File: config.mk
export PLATFORM = asap7
export DESIGN_NAME = dataslot_cmd_initiator_flat
export DESIGN_NICKNAME = d
export VERILOG_FILES = /design/src/rtl/dataslot_cmd_initiator_if.sv /design/src/rtl/dataslot_cmd_initiator.sv /design/src/flat_wrapper.sv
export SDC_FILE = /design/constraint.sdc
export NUM_CORES = 1
export LEC_CHECK = 0
export BUFFER_PORTS_ARGS = -buffer_cell BUFx3_ASAP7_75t_R
export CORE_MARGIN = 1.5
export CORE_UTILIZATION = 45
export CORNER = WC
export CTS_CLUSTER_DIAMETER = 5
export CTS_CLUSTER_SIZE = 30
export DETAILED_ROUTE_END_ITERATION = 10
export GPL_TIMING_DRIVEN = 0
export HOLD_SLACK_MARGIN = 3.0
export MAX_ROUTING_LAYER = M5
export PLACE_DENSITY = 0.71
export SLEW_MARGIN = 0
export SYNTH_ARGS = -nofsm -noshare
export SYNTH_HDL_FRONTEND = slang
export SYNTH_SLANG_ARGS = --single-unit
File: constraint.sdc
# times in ps, capacitances in fF
create_clock -name clk_74a -period 870 [get_ports clk_74a]
set_clock_uncertainty 5 [all_clocks]
set_input_delay 43.5 -clock clk_74a [delete_from_list [all_inputs] [get_ports clk_74a]]
set_output_delay 43.5 -clock clk_74a [all_outputs]
set_load 0.5 [all_outputs]
File: src/rtl/dataslot_cmd_initiator_if.sv
// Bridge-side signal bundle between the dataslot command initiator and
// core_bridge_cmd.
//   master : initiator side, drives strobes and command parameters,
//            observes ack/done/err
//   slave  : bridge side, observes strobes and parameters, drives ack/done/err
// Signals:
//   target_dataslot_read/write   level strobes, rising edge starts a command
//   target_dataslot_ack          high from command start to completion
//   target_dataslot_done         completion flag
//   target_dataslot_err[2:0]     result code, valid with done
//   target_dataslot_id/slotoffset/bridgeaddr/length   command parameters
interface dataslot_cmd_initiator_if;
  logic        target_dataslot_read;
  logic        target_dataslot_write;
  logic        target_dataslot_ack;
  logic        target_dataslot_done;
  logic [2:0]  target_dataslot_err;
  logic [15:0] target_dataslot_id;
  logic [31:0] target_dataslot_slotoffset;
  logic [31:0] target_dataslot_bridgeaddr;
  logic [31:0] target_dataslot_length;

  modport master (
    output target_dataslot_read,
    output target_dataslot_write,
    output target_dataslot_id,
    output target_dataslot_slotoffset,
    output target_dataslot_bridgeaddr,
    output target_dataslot_length,
    input  target_dataslot_ack,
    input  target_dataslot_done,
    input  target_dataslot_err
  );

  modport slave (
    input  target_dataslot_read,
    input  target_dataslot_write,
    input  target_dataslot_id,
    input  target_dataslot_slotoffset,
    input  target_dataslot_bridgeaddr,
    input  target_dataslot_length,
    output target_dataslot_ack,
    output target_dataslot_done,
    output target_dataslot_err
  );
endinterface

File: src/rtl/dataslot_cmd_initiator.sv
// Core-side initiator for APF target dataslot read/write commands.
// Accepts a single-cycle req_read/req_write pulse, drives the matching
// strobe and registered parameters towards core_bridge_cmd, and tracks
// ack/done/err to completion. One command in flight; requests while busy
// (or in the completion cycle) are dropped.
// Ports:
//   clk_74a, reset_n          clock and asynchronous active-low reset
//   req_read, req_write       start pulses (read wins if both)
//   req_id/slotoffset/bridgeaddr/length   parameters sampled with req_*
//   busy                      command accepted and not yet completed
//   cmd_done                  1-cycle completion pulse
//   cmd_err[2:0]              result code, held until the next accept
//   bridge                    dataslot signals towards core_bridge_cmd
//
// state      | meaning
// S_IDLE     | waiting for a request
// S_ISSUE    | strobe high, waiting for ack (ACK_TIMEOUT guard)
// S_WAIT_DONE| strobe low, waiting for ack=0 && done=1 (DONE_TIMEOUT guard)
// S_FINISH   | cmd_done pulse, busy low, requests ignored
module dataslot_cmd_initiator #(
  parameter logic [31:0] ACK_TIMEOUT  = 32'd7425000,
  parameter logic [31:0] DONE_TIMEOUT = 32'd742500000
) (
  input  logic        clk_74a,
  input  logic        reset_n,
  input  logic        req_read,
  input  logic        req_write,
  input  logic [15:0] req_id,
  input  logic [31:0] req_slotoffset,
  input  logic [31:0] req_bridgeaddr,
  input  logic [31:0] req_length,
  output logic        busy,
  output logic        cmd_done,
  output logic [2:0]  cmd_err,
  dataslot_cmd_initiator_if.master bridge
);

  typedef enum logic [1:0] {
    S_IDLE      = 2'd0,
    S_ISSUE     = 2'd1,
    S_WAIT_DONE = 2'd2,
    S_FINISH    = 2'd3
  } state_t;

  state_t      state_q, state_d;
  logic        op_read_q, op_read_d;
  logic [31:0] cnt_q, cnt_d;
  logic [2:0]  err_q, err_d;
  logic [15:0] id_q, id_d;
  logic [31:0] off_q, off_d;
  logic [31:0] addr_q, addr_d;
  logic [31:0] len_q, len_d;

  logic [31:0] cnt_sat_inc;
  logic [32:0] cnt_plus1;
  logic        ack_limit;
  logic        done_limit;

  // The limit fires on the cycle whose count reaches the timeout, so a
  // state lasts exactly TIMEOUT cycles before abort.
  assign cnt_sat_inc = (&cnt_q) ? cnt_q : cnt_q + 32'd1;
  assign cnt_plus1   = {1'b0, cnt_q} + 33'd1;
  assign ack_limit   = (cnt_plus1 >= {1'b0, ACK_TIMEOUT});
  assign done_limit  = (cnt_plus1 >= {1'b0, DONE_TIMEOUT});

  always_ff @(posedge clk_74a or negedge reset_n) begin
    if (!reset_n) begin
      state_q   <= S_IDLE;
      op_read_q <= 1'b0;
      cnt_q     <= 32'd0;
      err_q     <= 3'd0;
      id_q      <= 16'd0;
      off_q     <= 32'd0;
      addr_q    <= 32'd0;
      len_q     <= 32'd0;
    end else begin
      state_q   <= state_d;
      op_read_q <= op_read_d;
      cnt_q     <= cnt_d;
      err_q     <= err_d;
      id_q      <= id_d;
      off_q     <= off_d;
      addr_q    <= addr_d;
      len_q     <= len_d;
    end
  end

  always_comb begin
    state_d   = state_q;
    op_read_d = op_read_q;
    cnt_d     = cnt_q;
    err_d     = err_q;
    id_d      = id_q;
    off_d     = off_q;
    addr_d    = addr_q;
    len_d     = len_q;

    case (state_q)
      S_IDLE: begin
        if (req_read || req_write) begin
          state_d   = S_ISSUE;
          op_read_d = req_read;
          id_d      = req_id;
          off_d     = req_slotoffset;
          addr_d    = req_bridgeaddr;
          len_d     = req_length;
          err_d     = 3'd0;
          cnt_d     = 32'd0;
        end
      end
      S_ISSUE: begin
        // A late ack still wins over a coincident timeout.
        if (bridge.target_dataslot_ack) begin
          state_d = S_WAIT_DONE;
          cnt_d   = 32'd0;
        end else if (ack_limit) begin
          state_d = S_FINISH;
          err_d   = 3'h7;
        end else begin
          cnt_d = cnt_sat_inc;
        end
      end
      S_WAIT_DONE: begin
        // done while ack is still high belongs to the previous command.
        if (!bridge.target_dataslot_ack && bridge.target_dataslot_done) begin
          state_d = S_FINISH;
          err_d   = bridge.target_dataslot_err;
        end else if (done_limit) begin
          state_d = S_FINISH;
          err_d   = 3'h6;
        end else begin
          cnt_d = cnt_sat_inc;
        end
      end
      S_FINISH: begin
        state_d = S_IDLE;
      end
      default: begin
        state_d = S_IDLE;
      end
    endcase
  end

  // Strobes decode straight from the state register: they rise on ISSUE
  // entry, fall on ISSUE exit, and clear asynchronously with reset.
  assign busy     = (state_q == S_ISSUE) || (state_q == S_WAIT_DONE);
  assign cmd_done = (state_q == S_FINISH);
  assign cmd_err  = err_q;

  assign bridge.target_dataslot_read       = (state_q == S_ISSUE) &&  op_read_q;
  assign bridge.target_dataslot_write      = (state_q == S_ISSUE) && !op_read_q;
  assign bridge.target_dataslot_id         = id_q;
  assign bridge.target_dataslot_slotoffset = off_q;
  assign bridge.target_dataslot_bridgeaddr = addr_q;
  assign bridge.target_dataslot_length     = len_q;

endmodule

File: src/flat_wrapper.sv
// flat-port wrapper written by rule: the top's interface ports become plain ports
module dataslot_cmd_initiator_flat 
#(
  parameter logic [31:0] ACK_TIMEOUT  = 32'd7425000,
  parameter logic [31:0] DONE_TIMEOUT = 32'd742500000
)
  (clk_74a, reset_n, req_read, req_write, req_id, req_slotoffset, req_bridgeaddr, req_length, busy, cmd_done, cmd_err, bridge_target_dataslot_read, bridge_target_dataslot_write, bridge_target_dataslot_id, bridge_target_dataslot_slotoffset, bridge_target_dataslot_bridgeaddr, bridge_target_dataslot_length, bridge_target_dataslot_ack, bridge_target_dataslot_done, bridge_target_dataslot_err);
  dataslot_cmd_initiator_if bridge_i ();
  input  logic clk_74a;
  input  logic reset_n;
  input  logic req_read;
  input  logic req_write;
  input  logic [15:0] req_id;
  input  logic [31:0] req_slotoffset;
  input  logic [31:0] req_bridgeaddr;
  input  logic [31:0] req_length;
  output logic busy;
  output logic cmd_done;
  output logic [2:0] cmd_err;
  output wire logic [$bits(bridge_i.target_dataslot_read)-1:0] bridge_target_dataslot_read;
  output wire logic [$bits(bridge_i.target_dataslot_write)-1:0] bridge_target_dataslot_write;
  output wire logic [$bits(bridge_i.target_dataslot_id)-1:0] bridge_target_dataslot_id;
  output wire logic [$bits(bridge_i.target_dataslot_slotoffset)-1:0] bridge_target_dataslot_slotoffset;
  output wire logic [$bits(bridge_i.target_dataslot_bridgeaddr)-1:0] bridge_target_dataslot_bridgeaddr;
  output wire logic [$bits(bridge_i.target_dataslot_length)-1:0] bridge_target_dataslot_length;
  input wire logic [$bits(bridge_i.target_dataslot_ack)-1:0] bridge_target_dataslot_ack;
  input wire logic [$bits(bridge_i.target_dataslot_done)-1:0] bridge_target_dataslot_done;
  input wire logic [$bits(bridge_i.target_dataslot_err)-1:0] bridge_target_dataslot_err;
  assign bridge_target_dataslot_read = bridge_i.target_dataslot_read;
  assign bridge_target_dataslot_write = bridge_i.target_dataslot_write;
  assign bridge_target_dataslot_id = bridge_i.target_dataslot_id;
  assign bridge_target_dataslot_slotoffset = bridge_i.target_dataslot_slotoffset;
  assign bridge_target_dataslot_bridgeaddr = bridge_i.target_dataslot_bridgeaddr;
  assign bridge_target_dataslot_length = bridge_i.target_dataslot_length;
  assign bridge_i.target_dataslot_ack = bridge_target_dataslot_ack;
  assign bridge_i.target_dataslot_done = bridge_target_dataslot_done;
  assign bridge_i.target_dataslot_err = bridge_target_dataslot_err;
  dataslot_cmd_initiator #(.ACK_TIMEOUT(ACK_TIMEOUT), .DONE_TIMEOUT(DONE_TIMEOUT)) u_core (.clk_74a(clk_74a), .reset_n(reset_n), .req_read(req_read), .req_write(req_write), .req_id(req_id), .req_slotoffset(req_slotoffset), .req_bridgeaddr(req_bridgeaddr), .req_length(req_length), .busy(busy), .cmd_done(cmd_done), .cmd_err(cmd_err), .bridge(bridge_i));
endmodule
==> results.toml, run 1 <==
[run_status]
status = "finished clean"

[critical_path]
crit_family = "simple AND/OR/NAND/NOR gates"
reg2reg_slack_ps = 68
slowest_stage = "DFFASRHQNx1"
worstPathBufferInverterCount = 4
worstSetupStartpointType = "flip-flop"
crit_path_max_incr_delay_ps = 121
crit_type = "flip-flop to flip-flop"
reg2regPathDepth = 13
r2r-end = "u_core.cnt_q[10]"
worstPathCellList = "OR4x1, BUFx2, OR3x1, BUFx6f, NOR2x1, XNOR2x2, OR5x1, AOI211x1, OAI21x1, BUFx6f, BUFx6f, OR3x1, AOI22x1"
end_kind = "flip-flop"
cp.arrival_ps = 885
path_max_fanout = 10
timing.rr.start = "u_core.cnt_q[1]"
cp_data_required_time_ps = 953
path_common_cell = "BUFx6f"

[power]
p_leak_nw = 1900
p_per_area_nw_per_um2 = 5300
p_total_mw = 0.941
peakVddDrop_v = 0.00297

[logic_synthesis]
synthTopCellsByCount = "DFFASRHQNx1 (150), INVx1 (141), AO21x1 (137), NOR2x1 (128), BUFx2 (44)"
yosysTopAreaCellShare = 0.496
synth-main-ff-cell = "DFFASRHQNx1"
ys_seq_area_frac = 0.496
synth-async-reset-ratio = 1.00
yosysWarnings = 1
synthTopCellsByArea = "DFFASRHQNx1 (50%), AO21x1 (10%), NOR2x1 (9.8%)"
synth_seq_cells = 150
synth_most_common_cell = "DFFASRHQNx1"
synthCells = 823
syn-cell-area_sq_um = 115
synth_cell_types = 33
avgSynthCellArea_sq_um = 0.139
synth_top_area_cell = "DFFASRHQNx1"

[timing]
final.setup.tns_ps = 0
slew_headroom = 0.232
worstMarginPinSlew_ps = 246
slew_violations = 0
min_period_over_period = 0.922
rsz0062_at_grt = "false"
max_freq_mhz = 1250
hold_viol = 0
setup_viol = 0
min_period_ps = 802

[routing]
first_iter_violations = 245
wl_per_cell_microns = 1.99
vias = 10700
antenna_left = 0
drc = 0
routed_wl_microns = 3410
avgViaCountPerCell = 6.26
drt_pass1_iterations = 4

[clocking]
tritoncts = "done"
cts_sinks = 150
cts.repair.resized = 0
clk_path_buf_depth = 2
insertion_delay_ps = 127
cts.htree.levels = 4
numCtsBuffers = 17
clock-root-buffer = "BUFx4"
cts.reportedPaths.clkPinSlew_ps = 25

[global_routing]
grt_max_degree = 63
grt_overflow = 0
track_usage = 0.141
grt_pass1_wl_microns = 5070
first_global_vias = 9602

[floorplan]
core_sq_um = 249
rows = 58
die_x_microns = 19.0
ios = 240
chipHeight_microns = 19.0
dieArea_sq_um = 360
start_util = 0.460

[worst_hold_path]
min-delay-start = "req_read"
min_path_cells = 4
min_to = "u_core.op_read_q"
hold_path.class = "primary input to flip-flop"

[placed_design]
placed_area_sq_um = 146
portBuffers = 239
dp_cells = 1329
dp_hpwl_microns = 2260
gp_congestion = 0.606

[cells_and_area]
postLayoutCellArea_sq_um = 178
drive_above_1_share = 0.461
nets = 1701
layoutNonFillerInstCount = 1709
diodes = 0
syn2layout_area_growth_pct = 55.0

[run]
cap_violations = 0
-- cell usage in the layout, fill, tap and decap left out, drive strengths merged --
master / synthesis / layout
NAND3: 1 / 1
AO221: 3 / 3
AO31: 3 / 3
AND2: 9 / 9
OA211: 6 / 6
INV: 141 / 149
OR2: 13 / 13
OA31: 4 / 4
BUF: 56 / 664
AO21: 137 / 137
AOI22: 15 / 15
TIEHI: 1 / 150
DFFASRHQN: 150 / 150
OAI21: 14 / 14
AOI21: 12 / 12
AND5: 1 / 1
OR3: 37 / 37
OAI22: 1 / 1
AO32: 8 / 8
CKINVDC: 0 / 5
NOR3: 5 / 5
OR5: 7 / 7
NOR2: 128 / 128
OA21: 12 / 12
AOI211: 2 / 2
OR4: 27 / 27
NAND2: 10 / 10
XNOR2: 6 / 6
OA22: 1 / 1
XOR2: 4 / 4
AND3: 9 / 9
-- worst max path at each step --
stage               cells after the start  slack (ps)            start               end
finish                                 13          68  u_core.cnt_q[1]  u_core.cnt_q[10]
global route                           13          51  u_core.cnt_q[1]  u_core.cnt_q[10]
CTS                                    13          75  u_core.cnt_q[1]  u_core.cnt_q[10]
detailed placement                     13          79  u_core.cnt_q[1]  u_core.cnt_q[20]
global placement                       13          81  u_core.cnt_q[1]  u_core.cnt_q[20]
floorplan                              13         134  u_core.cnt_q[1]  u_core.cnt_q[10]
-- stage by stage --
stage	setup WS, ps	hold slack, ps	utilization
after floorplan	134	10.3	-
after global placement	80.6	72.5	0.583
after detailed placement	78.7	52.6	0.587
after CTS	75.4	-60.1	0.691
after global routing	51.1	4.10	0.713
final	67.8	8.70	0.713
-- timing repair --
action                                 CTS  global route
endpoints found under the hold margin  212            26
setup buffers                            0             0
hold buffers                           275            73
-- cell type report --
class	instances	area [sq um]
fillers	1143	71.7
flip-flops and latches	150	56.9
repair buffers	589	47.2
multi-input cells	475	47.0
tie cells	150	6.56
inverters	141	6.17
plain buffers	56	4.64
clock buffers	19	3.51
well taps	116	3.38
clock inverters	13	2.41
-- state kept, by name (all words and copies together) (netlist names) --
signal and cells:
u_core.bridge.target_dataslot_id 16, u_core.bridge.target_dataslot_bridgeaddr 32, u_core.op_read_q 1, u_core.state_q 2, u_core.cnt_q 32, u_core.bridge.target_dataslot_length 32
u_core.bridge.target_dataslot_slotoffset 32, u_core.cmd_err 3
-- where the power goes --
| group | total [mW] | internal [mW] | switching (mW) |
|---|---|---|---|
| clock | 0.144 | 0.0728 | 0.0713 |
| combinational | 0.508 | 0.286 | 0.221 |
| sequential | 0.289 | 0.241 | 0.0474 |
-- metal layers --
metal | part of all wire | track usage | wire, microns | up-vias
M3 | 0.50 | 0.213 | 1690 | 830
M2 | 0.34 | 0.244 | 1170 | 5674
M6 | 0 | - | 0 | 0
M4 | 0.12 | 0.0352 | 398 | 148
M1 | - | - | - | 4048
M5 | 0.043 | 0.0391 | 146 | 0
M7 | 0 | - | 0 | -
-- tightest hold or removal path: cells and delay by family --
family / cells / cell delay, ps
buffers and inverters: 3 / 82
AO/OA/AOI/OAI: 1 / 36
-- logic make-up after synthesis --
| logic type | count (synthesis) | share of synthesized area |
|---|---|---|
| and+or+nand+nor | 247 | 0.198 |
| AOI/OAI and AO/OA | 218 | 0.198 |
| buffers and inverters | 197 | 0.0942 |
| DFF | 150 | 0.496 |
| other | 1 | 0.000381 |
| xor gates and xnor gates | 10 | 0.0140 |
No activity file was read; power rests on OpenSTA's default activity.
==> run 2: changes to the inputs <==
--- a/config.mk
+++ b/config.mk
@@ -6,6 +6,7 @@
 export NUM_CORES = 1
 export LEC_CHECK = 0
 export BUFFER_PORTS_ARGS = -buffer_cell BUFx3_ASAP7_75t_R
+export CORE_ASPECT_RATIO = 1.2
 export CORE_MARGIN = 1.5
 export CORE_UTILIZATION = 45
 export CORNER = WC
==> results.toml, run 2 (synthesis gave the netlist of run 1 again) <==
[cells_and_area]
postLayoutCellArea_sq_um = 178
syn2layout_area_growth_pct = 55.0
nets = 1706
final_cell_mix = "BUFx2 (400), BUFx3 (243), DFFASRHQNx1 (150), TIEHIx1 (150), INVx1 (141)"
drive_above_1_share = 0.463
final_common_cell = "BUFx2"
diodes = 0

[floorplan]
start_util = 0.457
chipHeight_microns = 20.5
core_sq_um = 251
die_x_microns = 17.6
dieArea_sq_um = 360
rows = 64
ios = 240

[timing]
worstMarginPinSlew_ps = 127
hold_viol = 0
setup_viol = 0
worst_hold_slack_ps = 5.97
setup_slack_ps = 71.5
min_period_over_period = 0.918
final.setup.tns_ps = 0
min_period_ps = 799
slew_headroom = 0.603
rsz0062_at_grt = "false"
max_freq_mhz = 1250
slew_violations = 0

[clocking]
cts.htree.levels = 4
tritoncts = "done"
clock-root-buffer = "BUFx4"
cts.reportedPaths.clkPinSlew_ps = 24
cts_setup_buffers = 0
cts_sinks = 150
clk_path_buf_depth = 2
insertion_delay_ps = 128
numCtsBuffers = 17

[critical_path]
worstPathCellList = "OR4x1, BUFx2, OR3x1, BUFx6f, NOR2x1, XNOR2x2, OR5x1, AOI211x1, OAI21x1, BUFx6f, BUFx6f, OR3x1, AOI22x1"
cp_data_required_time_ps = 952
crit_family = "simple AND/OR/NAND/NOR gates"
crit_path_max_incr_delay_ps = 119
worstSetupStartpointType = "flip-flop"
worstPathBufferInverterCount = 4
path_max_fanout = 10
path_common_cell = "BUFx6f"
cp.depth = 13
end_kind = "flip-flop"
crit_type = "flip-flop to flip-flop"
reg2regPathDepth = 13
cp.arrival_ps = 881
slowest_stage = "DFFASRHQNx1"

[global_routing]
grt_max_degree = 59
grt_pass1_wl_microns = 5030
first_global_vias = 9687
grt_overflow = 0
track_usage = 0.143

[power]
peakVddDrop_v = 0.00222
p_per_area_nw_per_um2 = 5330
p_leak_nw = 1920

[placed_design]
portBuffers = 239
dp_hpwl_microns = 2280
gp_congestion = 0.603
placed_area_sq_um = 147
place_worst_setup_slack_ps = 82.1

[run_status]
status = "finished clean"

[routing]
antenna_left = 0
avgViaCountPerCell = 6.22
first_iter_violations = 242
drc = 0
vias = 10729
drt_pass1_iterations = 4
routed_wl_microns = 3430
wl_per_cell_microns = 1.99

[worst_hold_path]
hold_path.class = "primary input to asynchronous set/reset pin"

[run]
cap_violations = 0
## run 2: what timing repair did
| item | in CTS | in global routing |
|---|---|---|
| hold endpoints to repair | 209 | 26 |
| setup endpoints to repair | 0 | 0 |
| hold buffers | 277 | 76 |
## run 2: path summary, 6_finish.rpt
kind                                               startpoint                                   end  slack, ps
worst max-delay path                          u_core.cnt_q[1]                      u_core.cnt_q[10]         71
worst min-delay path                                  reset_n  u_core.bridge.target_dataslot_id[13]          6
worst max register to register                u_core.cnt_q[1]                      u_core.cnt_q[10]         71
worst min register to register               u_core.cnt_q[28]                      u_core.cnt_q[28]         88
max in group asynchronous                             reset_n                       u_core.cnt_q[5]        727
min in group clk_74a            bridge_target_dataslot_err[1]                     u_core.cmd_err[1]         16
## run 2: where the power goes
part / switching (mW) / internal [mW] / total, mW
combinational: 0.222 / 0.287 / 0.510
clock: 0.0605 / 0.0886 / 0.149
sequential: 0.0471 / 0.242 / 0.289
total: 0.329 / 0.617 / 0.948
## run 2: worst reg2reg max path: stages (launching register included)
cell and delay, ps:
DFFASRHQNx1 119, OR4x1 66, BUFx2 48, OR3x1 54, BUFx6f 36, NOR2x1 48, XNOR2x2 69, OR5x1 91
AOI211x1 33, OAI21x1 35, BUFx6f 42, BUFx6f 39, OR3x1 52, AOI22x1 22
## run 2: layout make-up
| type | instances | area (sq um) |
|---|---|---|
| repair buffers | 594 | 47.7 |
| multi-input cells | 475 | 47.0 |
| fillers | 1198 | 73.2 |
| tie cells | 150 | 6.56 |
| inverters | 141 | 6.17 |
| plain buffers | 56 | 4.64 |
| flip-flops and latches | 150 | 56.9 |
| clock buffers | 27 | 4.77 |
| well taps | 128 | 3.73 |
| clock inverters | 5 | 0.423 |
## run 2: through the flow
step / total power [mW] / utilization / std cells
after floorplan: 0.539 / - / 972
after global placement: 0.688 / 0.581 / 1339
after global routing: 0.982 / 0.708 / 1726
after detailed placement: 0.692 / 0.585 / 1341
after CTS: 0.917 / 0.686 / 1650
final: 0.948 / 0.708 / 1726
## run 2: routing by layer
layer / wire length, microns / share of wire / GRT usage
M2: 1120 / 0.33 / 0.232
M3: 1790 / 0.52 / 0.234
M4: 341 / 0.099 / 0.0279
M5: 176 / 0.051 / 0.0414
M6: 0 / 0 / -
M7: 0 / 0 / -
==> run 3: changes to the inputs <==
--- a/config.mk
+++ b/config.mk
@@ -17,6 +17,7 @@
 export HOLD_SLACK_MARGIN = 3.0
 export MAX_ROUTING_LAYER = M5
 export PLACE_DENSITY = 0.71
+export SETUP_SLACK_MARGIN = 40.0
 export SLEW_MARGIN = 0
 export SYNTH_ARGS = -nofsm -noshare
 export SYNTH_HDL_FRONTEND = slang
==> constraint.sdc (replaced) <==
# times in ps, capacitances in fF
create_clock -name clk_74a -period 771 [get_ports clk_74a]
set_clock_uncertainty 5 [all_clocks]
set_input_delay 38.55 -clock clk_74a [delete_from_list [all_inputs] [get_ports clk_74a]]
set_output_delay 38.55 -clock clk_74a [all_outputs]
set_load 0.5 [all_outputs]
==> results.toml, run 3 (synthesis gave the netlist of run 1 again) <==
[cells_and_area]
final_cell_mix = "BUFx2 (433), BUFx3 (252), DFFASRHQNx1 (150), TIEHIx1 (150), INVx1 (141)"
drive_above_1_share = 0.485
diodes = 0
syn2layout_area_growth_pct = 59.9
layoutNonFillerInstCount = 1778
nets = 1758
final_common_cell = "BUFx2"

[timing]
rsz0062_at_grt = "true"
worstMarginPinSlew_ps = 223
final.setup.tns_ps = 0
hold_viol = 0
max_freq_mhz = 1350
min_period_over_period = 0.958
min_period_ps = 739
setup_viol = 0
slew_violations = 0
slew_headroom = 0.303

[clocking]
tritoncts = "done"
clk_path_buf_depth = 2
cts.htree.levels = 4
cts_sinks = 150
clock-root-buffer = "BUFx4"
insertion_delay_ps = 127
cts.reportedPaths.clkPinSlew_ps = 25
numCtsBuffers = 17

[critical_path]
reg2regPathDepth = 14
r2r-end = "u_core.cnt_q[10]"
cp.arrival_ps = 824
cp_data_required_time_ps = 856
crit_type = "flip-flop to flip-flop"
endpoint = "u_core.cnt_q[10]"
timing.rr.start = "u_core.cnt_q[3]"
path_max_fanout = 10
reg2reg_slack_ps = 32
startpoint = "u_core.cnt_q[3]"
worstSetupStartpointType = "flip-flop"
end_kind = "flip-flop"

[placed_design]
gp_congestion = 0.605
dp_hpwl_microns = 2300
portBuffers = 239
dp_cells = 1341

[routing]
wl_m3_microns = 1860
vias = 11003
m2_length_microns = 1120
drt_pass1_iterations = 4
drc = 0
routed_wl_microns = 3580
antenna_left = 0
wl_m4_microns = 418
wl_per_cell_microns = 2.01
first_iter_violations = 189
avgViaCountPerCell = 6.19

[floorplan]
rows = 64
ios = 240
dieArea_sq_um = 360
start_util = 0.457
chipHeight_microns = 20.5
core_sq_um = 251
die_x_microns = 17.6

[global_routing]
grt_pass1_wl_microns = 5100
first_global_vias = 9924
grt_max_degree = 69
track_usage = 0.145
grt_overflow = 0

[power]
comb_power_share = 0.547
p_clk_frac = 0.156
switching_share = 0.350
p_per_area_nw_per_um2 = 5960
p_total_mw = 1.09
p_int_mw = 0.709
p_leak_nw = 2050
power_switching_mw = 0.382
seq_power_share = 0.297
peakVddDrop_v = 0.00220

[run]
cap_violations = 0

[run_status]
status = "finished clean"

[worst_hold_path]
hold_path.class = "primary input to flip-flop"
==> run 3: cell type report <==
| type | instances | area, sq um |
|---|---|---|
| repair buffers | 646 | 51.7 |
| multi-input cells | 475 | 47.5 |
| well taps | 128 | 3.73 |
| fillers | 1157 | 67.6 |
| clock inverters | 8 | 0.919 |
| plain buffers | 56 | 5.38 |
| flip-flops and latches | 150 | 56.9 |
| tie cells | 150 | 6.56 |
| inverters | 141 | 6.17 |
| clock buffers | 24 | 4.51 |
==> run 3: how the worst min path moves through the flow <==
| stage | start | slack (ps) | cells after the start | to |
|---|---|---|---|---|
| 3_5_place_dp | reset_n | 45 | 1 | u_core.bridge.target_dataslot_id[13] |
| 4_1_cts | req_length[23] | -65 | 2 | u_core.bridge.target_dataslot_length[23] |
| 5_1_grt | req_id[11] | 5 | 5 | u_core.bridge.target_dataslot_id[11] |
| 3_3_place_gp | req_length[1] | 68 | 2 | u_core.bridge.target_dataslot_length[1] |
| 2_1_floorplan | reset_n | 5 | 0 | u_core.bridge.target_dataslot_bridgeaddr[0] |
| 6_report | req_id[11] | 11 | 5 | u_core.bridge.target_dataslot_id[11] |
==> run 3: through the flow <==
step	utilization	cell area (sq um)	setup WS [ps]	hold WS, ps
floorplan	-	121	47.9	5.30
global placement	0.581	146	3.47	67.7
detailed placement	0.585	147	0.0920	45.5
CTS	0.698	175	39.6	-65.5
global route	0.731	183	17.6	5.36
finish	0.731	183	32.0	11.0
==> run 3: worst max-delay path, stage by stage (launching register included) <==
cell and delay, ps:
DFFASRHQNx1 104, OR4x1 66, BUFx6f 33, OR3x1 54, BUFx3 34, BUFx4f 31, OA21x2 43, OR2x2 42
AND5x2 44, AND2x2 30, AO221x2 66, BUFx6f 40, BUFx12f 31, OR3x1 50, AOI22x1 23
==> run 3: routing by layer <==
layer / vias up / share of wire / track usage
M7: - / 0 / -
M6: 0 / 0 / -
M5: 0 / 0.049 / 0.0397
M4: 163 / 0.12 / 0.0311
M3: 852 / 0.52 / 0.240
M2: 5827 / 0.31 / 0.232
M1: 4161 / - / -
==> run 3: timing repair <==
item / CTS / global route
setup buffers: 23 / 24
hold endpoints to repair: 267 / 24
resized for setup: 13 / 20
setup endpoints to repair: 32 / 30
gates cloned: 1 / 5
hold buffers: 282 / 70
pin swaps: 6 / 19
==> run 3: power by group through the flow <==
stage                     clock network, mW  logic (mW)  registers (mW)
after floorplan                           0       0.287           0.322
after global placement                    0       0.451           0.326
after detailed placement                  0       0.455           0.327
after CTS                             0.171       0.552           0.323
after global routing                  0.177       0.625           0.329
final                                 0.170       0.598           0.325
